**config.mk**
```make
export PLATFORM = ihp-sg13g2
export DESIGN_NAME = fifo_burst_reader
export DESIGN_NICKNAME = d
export VERILOG_FILES = /design/src/rtl/fifo_burst_reader.sv
export SDC_FILE = /design/constraint.sdc
export NUM_CORES = 1
export LEC_CHECK = 0
export BUFFER_PORTS_ARGS = -buffer_cell sg13g2_buf_2
export CELL_PAD_IN_SITES_DETAIL_PLACEMENT = 1
export CELL_PAD_IN_SITES_GLOBAL_PLACEMENT = 2
export CORE_ASPECT_RATIO = 0.5
export CORE_MARGIN = 22
export CORE_UTILIZATION = 32
export DETAILED_ROUTE_END_ITERATION = 10
export GPL_TIMING_DRIVEN = 0
export PLACE_DENSITY_LB_ADDON = 0.1
export SLEW_MARGIN = 20
export SYNTH_ARGS = -nofsm -noshare
export SYNTH_HDL_FRONTEND = slang
export SYNTH_SLANG_ARGS = --single-unit
```
**constraint.sdc**
```tcl
create_clock -name i_sys_clk -period 2.2 [get_ports i_sys_clk]
set_clock_uncertainty 0.2 [all_clocks]
set_input_delay 0.33 -clock i_sys_clk [delete_from_list [all_inputs] [get_ports i_sys_clk]]
set_output_delay 0.33 -clock i_sys_clk [all_outputs]
set_load 0.02 [all_outputs]
```
**src/rtl/fifo_burst_reader.sv**
```systemverilog
`default_nettype none
// ============================================================================
// Module   : fifo_burst_reader
// Brief    : Drains a sync FIFO through a 3-entry skid buffer and emits the
//            words as a valid/ready stream framed into fixed-length bursts.
// Revision : 1.0 - initial release
// ============================================================================
module fifo_burst_reader #(
    parameter int DATA_WIDTH = 8,
    parameter int BURST_LEN  = 16,
    parameter int CNT_WIDTH  = 16
) (
    input  logic                  i_sys_clk,
    input  logic                  i_sys_rst_n,
    input  logic                  i_enable,
    input  logic                  i_fifo_empty,
    input  logic [DATA_WIDTH-1:0] i_fifo_rdata,
    output logic                  o_fifo_rden,
    output logic [DATA_WIDTH-1:0] o_m_data,
    output logic                  o_m_valid,
    input  logic                  i_m_ready,
    output logic                  o_m_first,
    output logic                  o_m_last,
    output logic                  o_busy,
    output logic [CNT_WIDTH-1:0]  o_burst_cnt
);

    localparam int              C_IDX_W    = (BURST_LEN > 1) ? $clog2(BURST_LEN) : 1;
    localparam logic [C_IDX_W-1:0] C_LAST_IDX = C_IDX_W'(BURST_LEN - 1);

    typedef enum logic [1:0] {
        IDLE  = 2'd0,
        RUN   = 2'd1,
        DRAIN = 2'd2
    } state_t;

    state_t                 state_q,     state_d;
    logic [1:0]             occ_q,       occ_d;
    logic [1:0]             wr_ptr_q,    wr_ptr_d;
    logic [1:0]             rd_ptr_q,    rd_ptr_d;
    logic                   inflight_q,  inflight_d;
    logic [C_IDX_W-1:0]     issue_cnt_q, issue_cnt_d;
    logic [C_IDX_W-1:0]     out_cnt_q,   out_cnt_d;
    logic [CNT_WIDTH-1:0]   burst_cnt_q, burst_cnt_d;
    logic [DATA_WIDTH-1:0]  buf_q [3];
    logic [DATA_WIDTH-1:0]  buf_d [3];

    logic w_valid;
    logic w_last;
    logic w_pop;
    logic w_push;
    logic w_rden;

    function automatic logic [1:0] ptr_inc(input logic [1:0] p);
        return (p == 2'd2) ? 2'd0 : p + 2'd1;
    endfunction

    always_comb begin
        w_valid = (occ_q != 2'd0);
        w_last  = w_valid && (out_cnt_q == C_LAST_IDX);
        w_pop   = w_valid && i_m_ready;
        w_push  = inflight_q;
        // Credit check counts the word still in flight from the FIFO, so the
        // buffer can never overflow and ready never reaches the read enable.
        w_rden  = (state_q == RUN) && !i_fifo_empty
                  && (({1'b0, occ_q} + {2'b00, inflight_q}) < 3'd3)
                  && !(!i_enable && (issue_cnt_q == '0));

        state_d     = state_q;
        occ_d       = occ_q;
        wr_ptr_d    = wr_ptr_q;
        rd_ptr_d    = rd_ptr_q;
        inflight_d  = w_rden;
        issue_cnt_d = issue_cnt_q;
        out_cnt_d   = out_cnt_q;
        burst_cnt_d = burst_cnt_q;
        buf_d       = buf_q;

        if (w_push) begin
            buf_d[wr_ptr_q] = i_fifo_rdata;
            wr_ptr_d        = ptr_inc(wr_ptr_q);
        end
        if (w_pop) begin
            rd_ptr_d  = ptr_inc(rd_ptr_q);
            out_cnt_d = (out_cnt_q == C_LAST_IDX) ? '0 : out_cnt_q + 1'b1;
            if (w_last) begin
                burst_cnt_d = burst_cnt_q + 1'b1;
            end
        end
        case ({w_push, w_pop})
            2'b10:   occ_d = occ_q + 2'd1;
            2'b01:   occ_d = occ_q - 2'd1;
            default: occ_d = occ_q;
        endcase
        if (w_rden) begin
            issue_cnt_d = (issue_cnt_q == C_LAST_IDX) ? '0 : issue_cnt_q + 1'b1;
        end

        case (state_q)
            IDLE:    if (i_enable) state_d = RUN;
            RUN:     if (!i_enable && (issue_cnt_q == '0)) state_d = DRAIN;
            DRAIN:   if ((occ_q == 2'd0) && !inflight_q) state_d = IDLE;
            default: state_d = IDLE;
        endcase
    end

    always_ff @(posedge i_sys_clk or negedge i_sys_rst_n) begin
        if (!i_sys_rst_n) begin
            state_q     <= IDLE;
            occ_q       <= 2'd0;
            wr_ptr_q    <= 2'd0;
            rd_ptr_q    <= 2'd0;
            inflight_q  <= 1'b0;
            issue_cnt_q <= '0;
            out_cnt_q   <= '0;
            burst_cnt_q <= '0;
            for (int i = 0; i < 3; i++) begin
                buf_q[i] <= '0;
            end
        end else begin
            state_q     <= state_d;
            occ_q       <= occ_d;
            wr_ptr_q    <= wr_ptr_d;
            rd_ptr_q    <= rd_ptr_d;
            inflight_q  <= inflight_d;
            issue_cnt_q <= issue_cnt_d;
            out_cnt_q   <= out_cnt_d;
            burst_cnt_q <= burst_cnt_d;
            buf_q       <= buf_d;
        end
    end

    assign o_fifo_rden = w_rden;
    assign o_m_valid   = w_valid;
    assign o_m_data    = buf_q[rd_ptr_q];
    assign o_m_first   = w_valid && (out_cnt_q == '0);
    assign o_m_last    = w_last;
    assign o_busy      = (state_q != IDLE);
    assign o_burst_cnt = burst_cnt_q;

endmodule
`default_nettype wire

```
==> flow_summary_export.csv, run 1 <==
group,metric,value,unit
status,status,"finished, violations left",
status,violations,"fanout limit",
cts,h-tree-depth,4,
routing,num_vias,1789,
cts,clk_pin_slew,30,ps
cts,cts-root-buf,"buf_8",
timing,finalSetupTns,0,ps
setup_path,crit_chain,"buf_1 > buf_1 > nor2b_1 > nand2_1 > o21ai_1 > buf_2",
routing,routedWlPerCell,28.92,um
place,dp_hpwl,6585,um
global_route,antenna_found_initial,0,
setup_path,slowest_stage,"nor2b_1",
pwr,vdd_ir_drop_max,13.57,mV
setup_path,reg2reg_from,"occ_q[0]",
cells_and_area,utilization,0.4175,
cts,cts_tree,"done",
die,taps,0,
setup_path,critPathLaunch,"rd_ptr_q[0]",
cells_and_area,final_nets,313,
setup_path,cpMostUsedCell,"buf_1",
setup_path,slowest_delay,380,ps
timing,drv_fanout,1,
routing,drc_errors,0,
cells_and_area,most-common-layout-cells,"dfrbpq_1, buf_2, buf_1, mux2_1, xnor2_1",
cts,postCtsSetupRepairBufs,0,
routing,drtIter0Drc,38,
setup_path,path_class,"reg -> out",
worst_hold_path,worstHoldEndpoint,"buf_q[0]",
setup_path,required,1670,ps
pwr,p_leak,531.1,nW
timing,final-setup-viol-count,0,
timing,hold_viol_final,0,
yosys,synth_seq_cells,57,
worst_hold_path,worstHoldStart,"i_fifo_rdata[0]",
setup_path,ff2ff_setup_slack,610,ps
pwr,power,4.531,mW
timing,slew_violations,0,
cts,cts_sinks,57,
place,place_congestion,0.4829,
timing,timing.final.crit_share,0.8892,
yosys,ys.warnings.count,1,
timing,tightest_slew,425.2,ps
cts,clock_latency,290,ps
die,die_area,27500,um2
cells_and_area,antenna_cells,0,
die,io_pins,42,
routing,via_per_inst,5.866,
cts,clk_path_buf_depth,2,
setup_path,regToRegEndpoint,"o_burst_cnt[15]",
cells_and_area,final_area,5882,um2
cells_and_area,area_growth,27.89,%
timing,fin_crit,1956,ps
global_route,grt_pass1_vias,2093,
yosys,synth_area,4600,um2
yosys,ys_types,22,
die,core,14090,um2
routing,dr.pass1.iters,3,
routing,metal2Wirelength,4723,um
die,die_h,128.8,um
routing,ant_nets,0,
setup_path,crit_family,"simple AND/OR/NAND/NOR gates",
yosys,netlist_instances,223,
yosys,ys_seq_area_frac,0.6071,
setup_path,crit_path_max_fanout,8,
worst_hold_path,whs_path_depth,2,
place,dpl_cell_area,5095,um2
timing,slew_headroom,0.8304,
global_route,gr-usage-all-layers,0.04754,
timing,rsz0062_at_grt,"no",
pwr,powerDensity,770.3,nW/um2
global_route,grt_pass1_wl,14050,um
routing,metal4WireLength,0,um
die,initial_core_util,0.3264,
setup_path,reg2regPathDepth,6,
cells_and_area,drive_gt1_frac,0.1967,
timing,max_freq,511.2,MHz
run,drv_cap,0,
setup_path,crit_buf_inv,3,
routing,dr_wl_metal3,4098,um
die,num_rows,22,
setup_path,critical_path.endpoint_type,"output port",
global_route,overflow,0,
cells_and_area,layout_commonest_cell,"dfrbpq_1",
setup_path,critPathLaunchType,"flip-flop",
cts,cts_resized,0,
yosys,syn_area_per_cell,20.63,um2
place,port_buffers,41,
setup_path,worstPathArrival,1430,ps
worst_hold_path,min_path_type,"in -> reg",
routing,routed_wl,8822,um
global_route,grt_max_degree,17,
cts,numCtsBuffers,17,
cts,ctsHoldBuffers,0,
yosys,syn_nets,236,
die,die_x,213.6,um
-- layout make-up --
| cell class | instances | area, um2 |
|---|---|---|
| Sequential cell | 57 | 2792 |
| Inverter | 8 | 43.55 |
| Fill cell | 929 | 8208 |
| Clock inverter | 7 | 38.10 |
| Buffer | 8 | 59.88 |
| Multi-Input combinational cell | 150 | 1704 |
| Timing Repair Buffer | 58 | 495.3 |
| Clock buffer | 17 | 749.3 |
-- per-stage QoR --
stage          hold WS (ps)  instances  setup slack [ps]
5_1_grt               31.97        305             42.19
4_1_cts               19.66        305             167.6
3_5_place_dp          72.66        281             464.2
3_3_place_gp          65.86        264             579.7
6_report              44.21        305             243.8
2_1_floorplan         49.79        223             853.5
-- kinds of logic after synthesis --
family / Yosys count / share of synthesized area
flip-flops: 57 / 0.6071
XOR/XNOR: 26 / 0.08205
AO/OA/AOI/OAI: 25 / 0.05010
AND/OR/NAND/NOR: 75 / 0.1436
buffers and inverters: 16 / 0.02249
multiplexers: 24 / 0.09467
-- sequential cells by signal, indices dropped and copies added (netlist names) --
signal and cells:
state_q 2, wr_ptr_q 2, rd_ptr_q 2, occ_q 2
inflight_q 1, o_burst_cnt 16, out_cnt_q 4, issue_cnt_q 4
buf_q 24
-- power by group --
| part | switching, mW | internal (mW) | total [mW] |
|---|---|---|---|
| sequential | 0.150 | 1.93 | 2.08 |
| clock | 0.397 | 1.09 | 1.49 |
| combinational | 0.482 | 0.479 | 0.961 |
-- metal layers --
layer | part of all wire | GRT usage | vias to the layer above
Metal1 | - | - | 964
Metal2 | 0.54 | 0.1145 | 825
Metal3 | 0.46 | 0.08017 | 0
Metal4 | 0 | 0 | 0
Metal5 | 0 | 0 | -
-- worst max path at each step --
stage	slack, ps	cells past startpoint	endpoint
floorplan	850	4	o_burst_cnt[15]
global route	40	6	o_m_data[5]
finish	240	6	o_m_data[4]
detailed placement	460	7	o_burst_cnt[15]
global placement	580	5	o_m_data[4]
CTS	170	6	o_m_data[4]
-- synthesized netlist by cell type --
library cell | instances | area (um2)
nor4_2 | 1 | 21.77
nand3_1 | 8 | 72.58
dfrbpq_1 | 57 | 2792
xor2_1 | 7 | 101.6
a21oi_1 | 10 | 90.72
and2_1 | 2 | 18.14
o21ai_1 | 14 | 127.0
nor4_1 | 2 | 21.77
nor2b_1 | 15 | 136.1
mux2_1 | 24 | 435.5
buf_2 | 1 | 9.072
buf_1 | 7 | 50.80
a21o_1 | 1 | 12.70
nand2b_1 | 5 | 45.36
nor3_1 | 4 | 36.29
inv_1 | 8 | 43.55
xnor2_1 | 19 | 275.8
nor2_1 | 11 | 79.83
nand4_1 | 7 | 76.20
or2_1 | 1 | 9.072
nand2_1 | 18 | 130.6
nand3b_1 | 1 | 12.70
No activity file was read; power rests on OpenSTA's default activity.
==> inputs of run 2 (changes only) <==
- CTS_BUF_LIST: unset -> sg13g2_buf_8
==> run 2 against run 1 <==
Effect of this change:
- the flow still finishes with violations (fanout limit)
- maximum frequency is 3.2% higher
- sequential power hardly changed
- total power is 14% lower
- global-route usage hardly changed
- clock power is 41% lower
- combinational power hardly changed
- via count is 0.73% higher
- first-iteration DRC count is 7.9% lower
- critical path depth stayed put
- largest cell class unchanged
==> flow_summary_export.csv, run 2 (synthesized netlist as in run 1, its figures left out) <==
group,metric,value,unit
status,status,"finished, violations left",
status,violations,"fanout limit",
setup_path,crit_path_max_fanout,8,
setup_path,crit_family,"simple AND/OR/NAND/NOR gates",
cts,cts_sinks,57,
setup_path,cpMostUsedCell,"buf_1",
die,initial_core_util,0.3264,
cts,cts_tree,"done",
die,num_rows,22,
setup_path,slowest_delay,380,ps
routing,dr.pass1.iters,4,
pwr,clockPowerShare,0.224,
cells_and_area,final_nets,313,
timing,tightest_slew,419.7,ps
cts,h-tree-depth,4,
global_route,antenna_found_initial,0,
timing,slew_violations,0,
pwr,powerDensity,707.5,nW/um2
run,drv_cap,0,
timing,finalSetupTns,0,ps
global_route,grt_pass1_vias,2101,
global_route,grt_max_degree,17,
routing,via_per_inst,5.908,
routing,num_vias,1802,
die,die_area,27500,um2
cells_and_area,antenna_cells,0,
die,core,14090,um2
worst_hold_path,min_path_type,"reg -> reg",
die,io_pins,42,
pwr,p_leak,543.4,nW
cts,ctsHoldBuffers,0,
cells_and_area,largest_reg_flops,24,
setup_path,critPathLaunchType,"flip-flop",
setup_path,ff2ff_setup_slack,610,ps
cts,clock_latency,220,ps
setup_path,crit_chain,"buf_1 > buf_1 > nor2b_1 > nand2_1 > o21ai_1 > buf_2",
cts,cts-root-buf,"buf_8",
place,dp_hpwl,6585,um
pwr,swShare,0.2397,
global_route,gr-usage-all-layers,0.04733,
cells_and_area,layout_commonest_cell,"dfrbpq_1",
timing,rsz0062_at_grt,"no",
routing,routedWlPerCell,29.04,um
cells_and_area,most-common-layout-cells,"dfrbpq_1, buf_2, buf_1, mux2_1, xnor2_1",
pwr,switching_power,938.4,uW
cells_and_area,area_growth,20.32,%
pwr,combPwrFrac,0.246,
timing,fin_crit,1896,ps
routing,drtIter0Drc,35,
timing,final-setup-viol-count,0,
routing,ant_nets,0,
routing,drc_errors,0,
setup_path,worstPathArrival,1370,ps
cells_and_area,drive_gt1_frac,0.1967,
pwr,p_int,2.976,mW
place,place_congestion,0.4829,
place,port_buffers,41,
timing,timing.final.crit_share,0.8619,
cts,numCtsBuffers,17,
cells_and_area,top_register,"buf_q",
cts,clk_path_buf_depth,2,
routing,routed_wl,8856,um
timing,hold_viol_final,0,
cts,cts_resized,0,
pwr,vdd_ir_drop_max,9.327,mV
setup_path,crit_buf_inv,3,
global_route,overflow,0,
cts,clk_pin_slew,30,ps
global_route,grt_pass1_wl,14080,um
timing,max_freq,527.4,MHz
cells_and_area,utilization,0.3927,
setup_path,critical_path.endpoint_type,"output port",
pwr,seq_power_share,0.531,
cts,postCtsSetupRepairBufs,0,
setup_path,required,1670,ps
die,die_x,213.6,um
setup_path,slowest_stage,"nor2b_1",
die,taps,0,
timing,drv_fanout,1,
setup_path,path_class,"reg -> out",
timing,slew_headroom,0.8326,
die,die_h,128.8,um
run 2: cell types whose count changed in the layout (fill, tap and decap cells not counted):
| cell | change |
|---|---|
| buf_16 | -16 |
| buf_8 | +16 |
run 2: metal layers:
metal | part of all wire | vias up | routed length, um | global-route usage
Metal1 | - | 962 | - | -
Metal2 | 0.53 | 835 | 4705 | 0.1124
Metal3 | 0.47 | 5 | 4123 | 0.08092
Metal4 | 0.0030 | 0 | 27 | 0
Metal5 | 0 | - | 0 | 0
run 2: metrics by stage:
stage               power [mW]  cells  worst slack, ps  cell area [um2]  hold WS, ps
floorplan                2.718    223            853.5             4600        49.79
detailed placement       3.075    281            464.2             5095        72.66
global route             4.132    305            109.8             5534        95.51
global placement         3.009    264            579.7             4971        65.86
finish                   3.915    305            303.8             5534        74.85
CTS                      3.974    305            239.3             5534        80.50
run 2: worst paths after layout:
check | from | endpoint | cells after the start
worst max-delay path | rd_ptr_q[0] | o_m_data[4] | 6
worst min-delay path | state_q[1] | state_q[0] | 1
worst max register to register | inflight_q | buf_q[16] | 7
worst min register to register | state_q[1] | state_q[0] | 1
max in group asynchronous | i_sys_rst_n | buf_q[20] | 4
min in group asynchronous | i_sys_rst_n | o_burst_cnt[3] | 3
run 2: power groups by stage:
stage,sequential (mW),clock (mW),combinational [mW]
6_report,2.08,0.875,0.962
2_1_floorplan,2.05,0,0.664
3_3_place_gp,2.08,0,0.929
5_1_grt,2.11,0.941,1.08
3_5_place_dp,2.09,0,0.983
4_1_cts,2.08,0.899,0.994
run 2: worst reg2reg max path, stage delays in order, from the launching register on:
cell	delay, ps
dfrbpq_1	170
buf_1	80
buf_1	170
nor2b_1	170
nor2b_1	120
buf_1	80
buf_1	260
mux2_1	230
run 2: final cells by class:
type | count | area (um2)
fill | 954 | 8557
sequential | 57 | 2792
multi-input combinational | 150 | 1704
timing repair buffer | 58 | 495.3
clock buffer | 17 | 401.0
buffer | 8 | 59.88
inverter | 8 | 43.55
clock inverter | 7 | 38.10
==> inputs of run 3 (changes only) <==
- CTS_BUF_LIST: sg13g2_buf_8 -> sg13g2_buf_16
==> run 3 against run 2 <==
Effect of this change:
- the flow still finishes with violations (fanout limit)
- cell count did not move
- global-route usage did not move
- via count is 0.67% lower
- non-clock buffer count unchanged
- first-iteration DRC count rose by 8.6%
- wire length is 0.73% lower
- hold slack worse by 1.1 ps
- sequential share of layout area decreased by 3.2 points
- maximum frequency grew 1.3%
- critical path type unchanged
==> flow_summary_export.csv, run 3 (synthesized netlist as in run 1, its figures left out) <==
group,metric,value,unit
pwr,powerDensity,772.0,nW/um2
cells_and_area,layout_commonest_cell,"dfrbpq_1",
cts,cts_resized,0,
setup_path,ff2ff_setup_slack,610,ps
timing,whs,73.79,ps
cells_and_area,area_growth,28.36,%
routing,num_vias,1790,
cts,clk_path_buf_depth,2,
timing,drv_fanout,1,
global_route,overflow,0,
timing,finalSetupTns,0,ps
place,place_congestion,0.4829,
timing,slew_violations,0,
timing,fin_crit,1872,ps
die,core,14090,um2
die,die_x,213.6,um
global_route,grt_pass1_wl,14040,um
die,die_area,27500,um2
die,taps,0,
setup_path,regToRegEndpoint,"buf_q[19]",
cts,cts_tree,"done",
die,num_rows,22,
timing,slew_headroom,0.8305,
cts,numCtsBuffers,17,
timing,final-setup-viol-count,0,
setup_path,reg2regPathDepth,7,
cells_and_area,multiInputGateArea,1704,um2
cells_and_area,most-common-layout-cells,"dfrbpq_1, buf_2, buf_1, mux2_1, xnor2_1",
cells_and_area,fillers,928,
setup_path,reg2reg_from,"inflight_q",
cts,cts-root-buf,"buf_16",
die,io_pins,42,
status,violations,"fanout limit",
cts,ctsHoldBuffers,0,
worst_hold_path,min_path_type,"reg -> reg",
timing,timing.final.crit_share,0.8509,
routing,routedWlPerCell,28.82,um
cts,postCtsSetupRepairBufs,0,
place,dp_hpwl,6585,um
setup_path,critPathLaunchType,"flip-flop",
timing,rsz0062_at_grt,"no",
routing,dr.pass1.iters,3,
die,initial_core_util,0.3264,
setup_path,worstPathArrival,1340,ps
cells_and_area,top_register,"buf_q",
setup_path,path_class,"reg -> out",
pwr,p_leak,530.2,nW
status,status,"finished, violations left",
cts,cts_sinks,57,
timing,hold_viol_final,0,
setup_path,required,1670,ps
cts,h-tree-depth,4,
cells_and_area,seqCellArea,2792,um2
global_route,antenna_found_initial,0,
cells_and_area,drive_gt1_frac,0.1967,
routing,drtIter0Drc,38,
run,drv_cap,0,
cells_and_area,antenna_cells,0,
die,die_h,128.8,um
timing,tightest_slew,425.1,ps
routing,ant_nets,0,
worst_hold_path,worstHoldStart,"state_q[1]",
worst_hold_path,worstHoldEndpoint,"state_q[0]",
pwr,vdd_ir_drop_max,8.501,mV
cts,clk_pin_slew,20,ps
routing,drc_errors,0,
setup_path,crit_path_max_fanout,8,
place,port_buffers,41,
timing,max_freq,534.2,MHz
cells_and_area,final_nets,313,
global_route,grt_max_degree,17,
global_route,grt_pass1_vias,2093,
worst_hold_path,whs_path_depth,1,
routing,via_per_inst,5.869,
routing,routed_wl,8791,um
cells_and_area,largest_reg_flops,24,
cts,clock_latency,210,ps
global_route,gr-usage-all-layers,0.04733,
setup_path,critical_path.endpoint_type,"output port",
-- run 3: cell count changes in the layout (fill, tap and decap cells not counted) --
cell    delta
buf_16    +17
buf_8     -17
-- run 3: worst max-delay path by stage --
stage | from | endpoint | slack (ps) | cells after the start
2_1_floorplan | o_burst_cnt[1] | o_burst_cnt[15] | 850 | 4
6_report | rd_ptr_q[0] | o_m_data[4] | 330 | 6
5_1_grt | rd_ptr_q[0] | o_m_data[5] | 130 | 6
3_3_place_gp | rd_ptr_q[0] | o_m_data[4] | 580 | 5
4_1_cts | rd_ptr_q[0] | o_m_data[4] | 250 | 6
3_5_place_dp | i_m_ready | o_burst_cnt[15] | 460 | 7
-- run 3: cell type report --
cell class,count,share of cell area
clock buffer,17,0.1306
multi-input combinational,150,0.2886
clock inverter,7,0.006454
inverter,8,0.007376
buffer,8,0.01014
sequential,57,0.4730
timing repair buffer,58,0.08390
-- run 3: power breakdown --
group	internal [mW]	switching [mW]	total, mW
combinational	0.479	0.482	0.961
clock	1.12	0.396	1.52
sequential	1.93	0.150	2.08
-- run 3: stage by stage --
step	instance area, um2	util	power (mW)	worst slack [ps]	instances
finish	5904	0.4190	4.558	328.0	305
global route	5904	0.4190	4.776	128.6	305
CTS	5904	0.4190	4.616	253.0	305
detailed placement	5095	0.3616	3.075	464.2	281
global placement	4971	0.3528	3.009	579.7	264
floorplan	4600	-	2.718	853.5	223
-- run 3: routing by layer --
metal	vias up	track usage	routed length [um]
Metal5	-	0	0
Metal2	823	0.1145	4714
Metal1	967	-	-
Metal4	0	0	0
Metal3	0	0.07941	4076
-- run 3: worst max-delay path: stages (launching register included) --
cell and delay, ps:
dfrbpq_1 170, buf_1 80, buf_1 170, nor2b_1 380
nand2_1 120, o21ai_1 80, buf_2 140
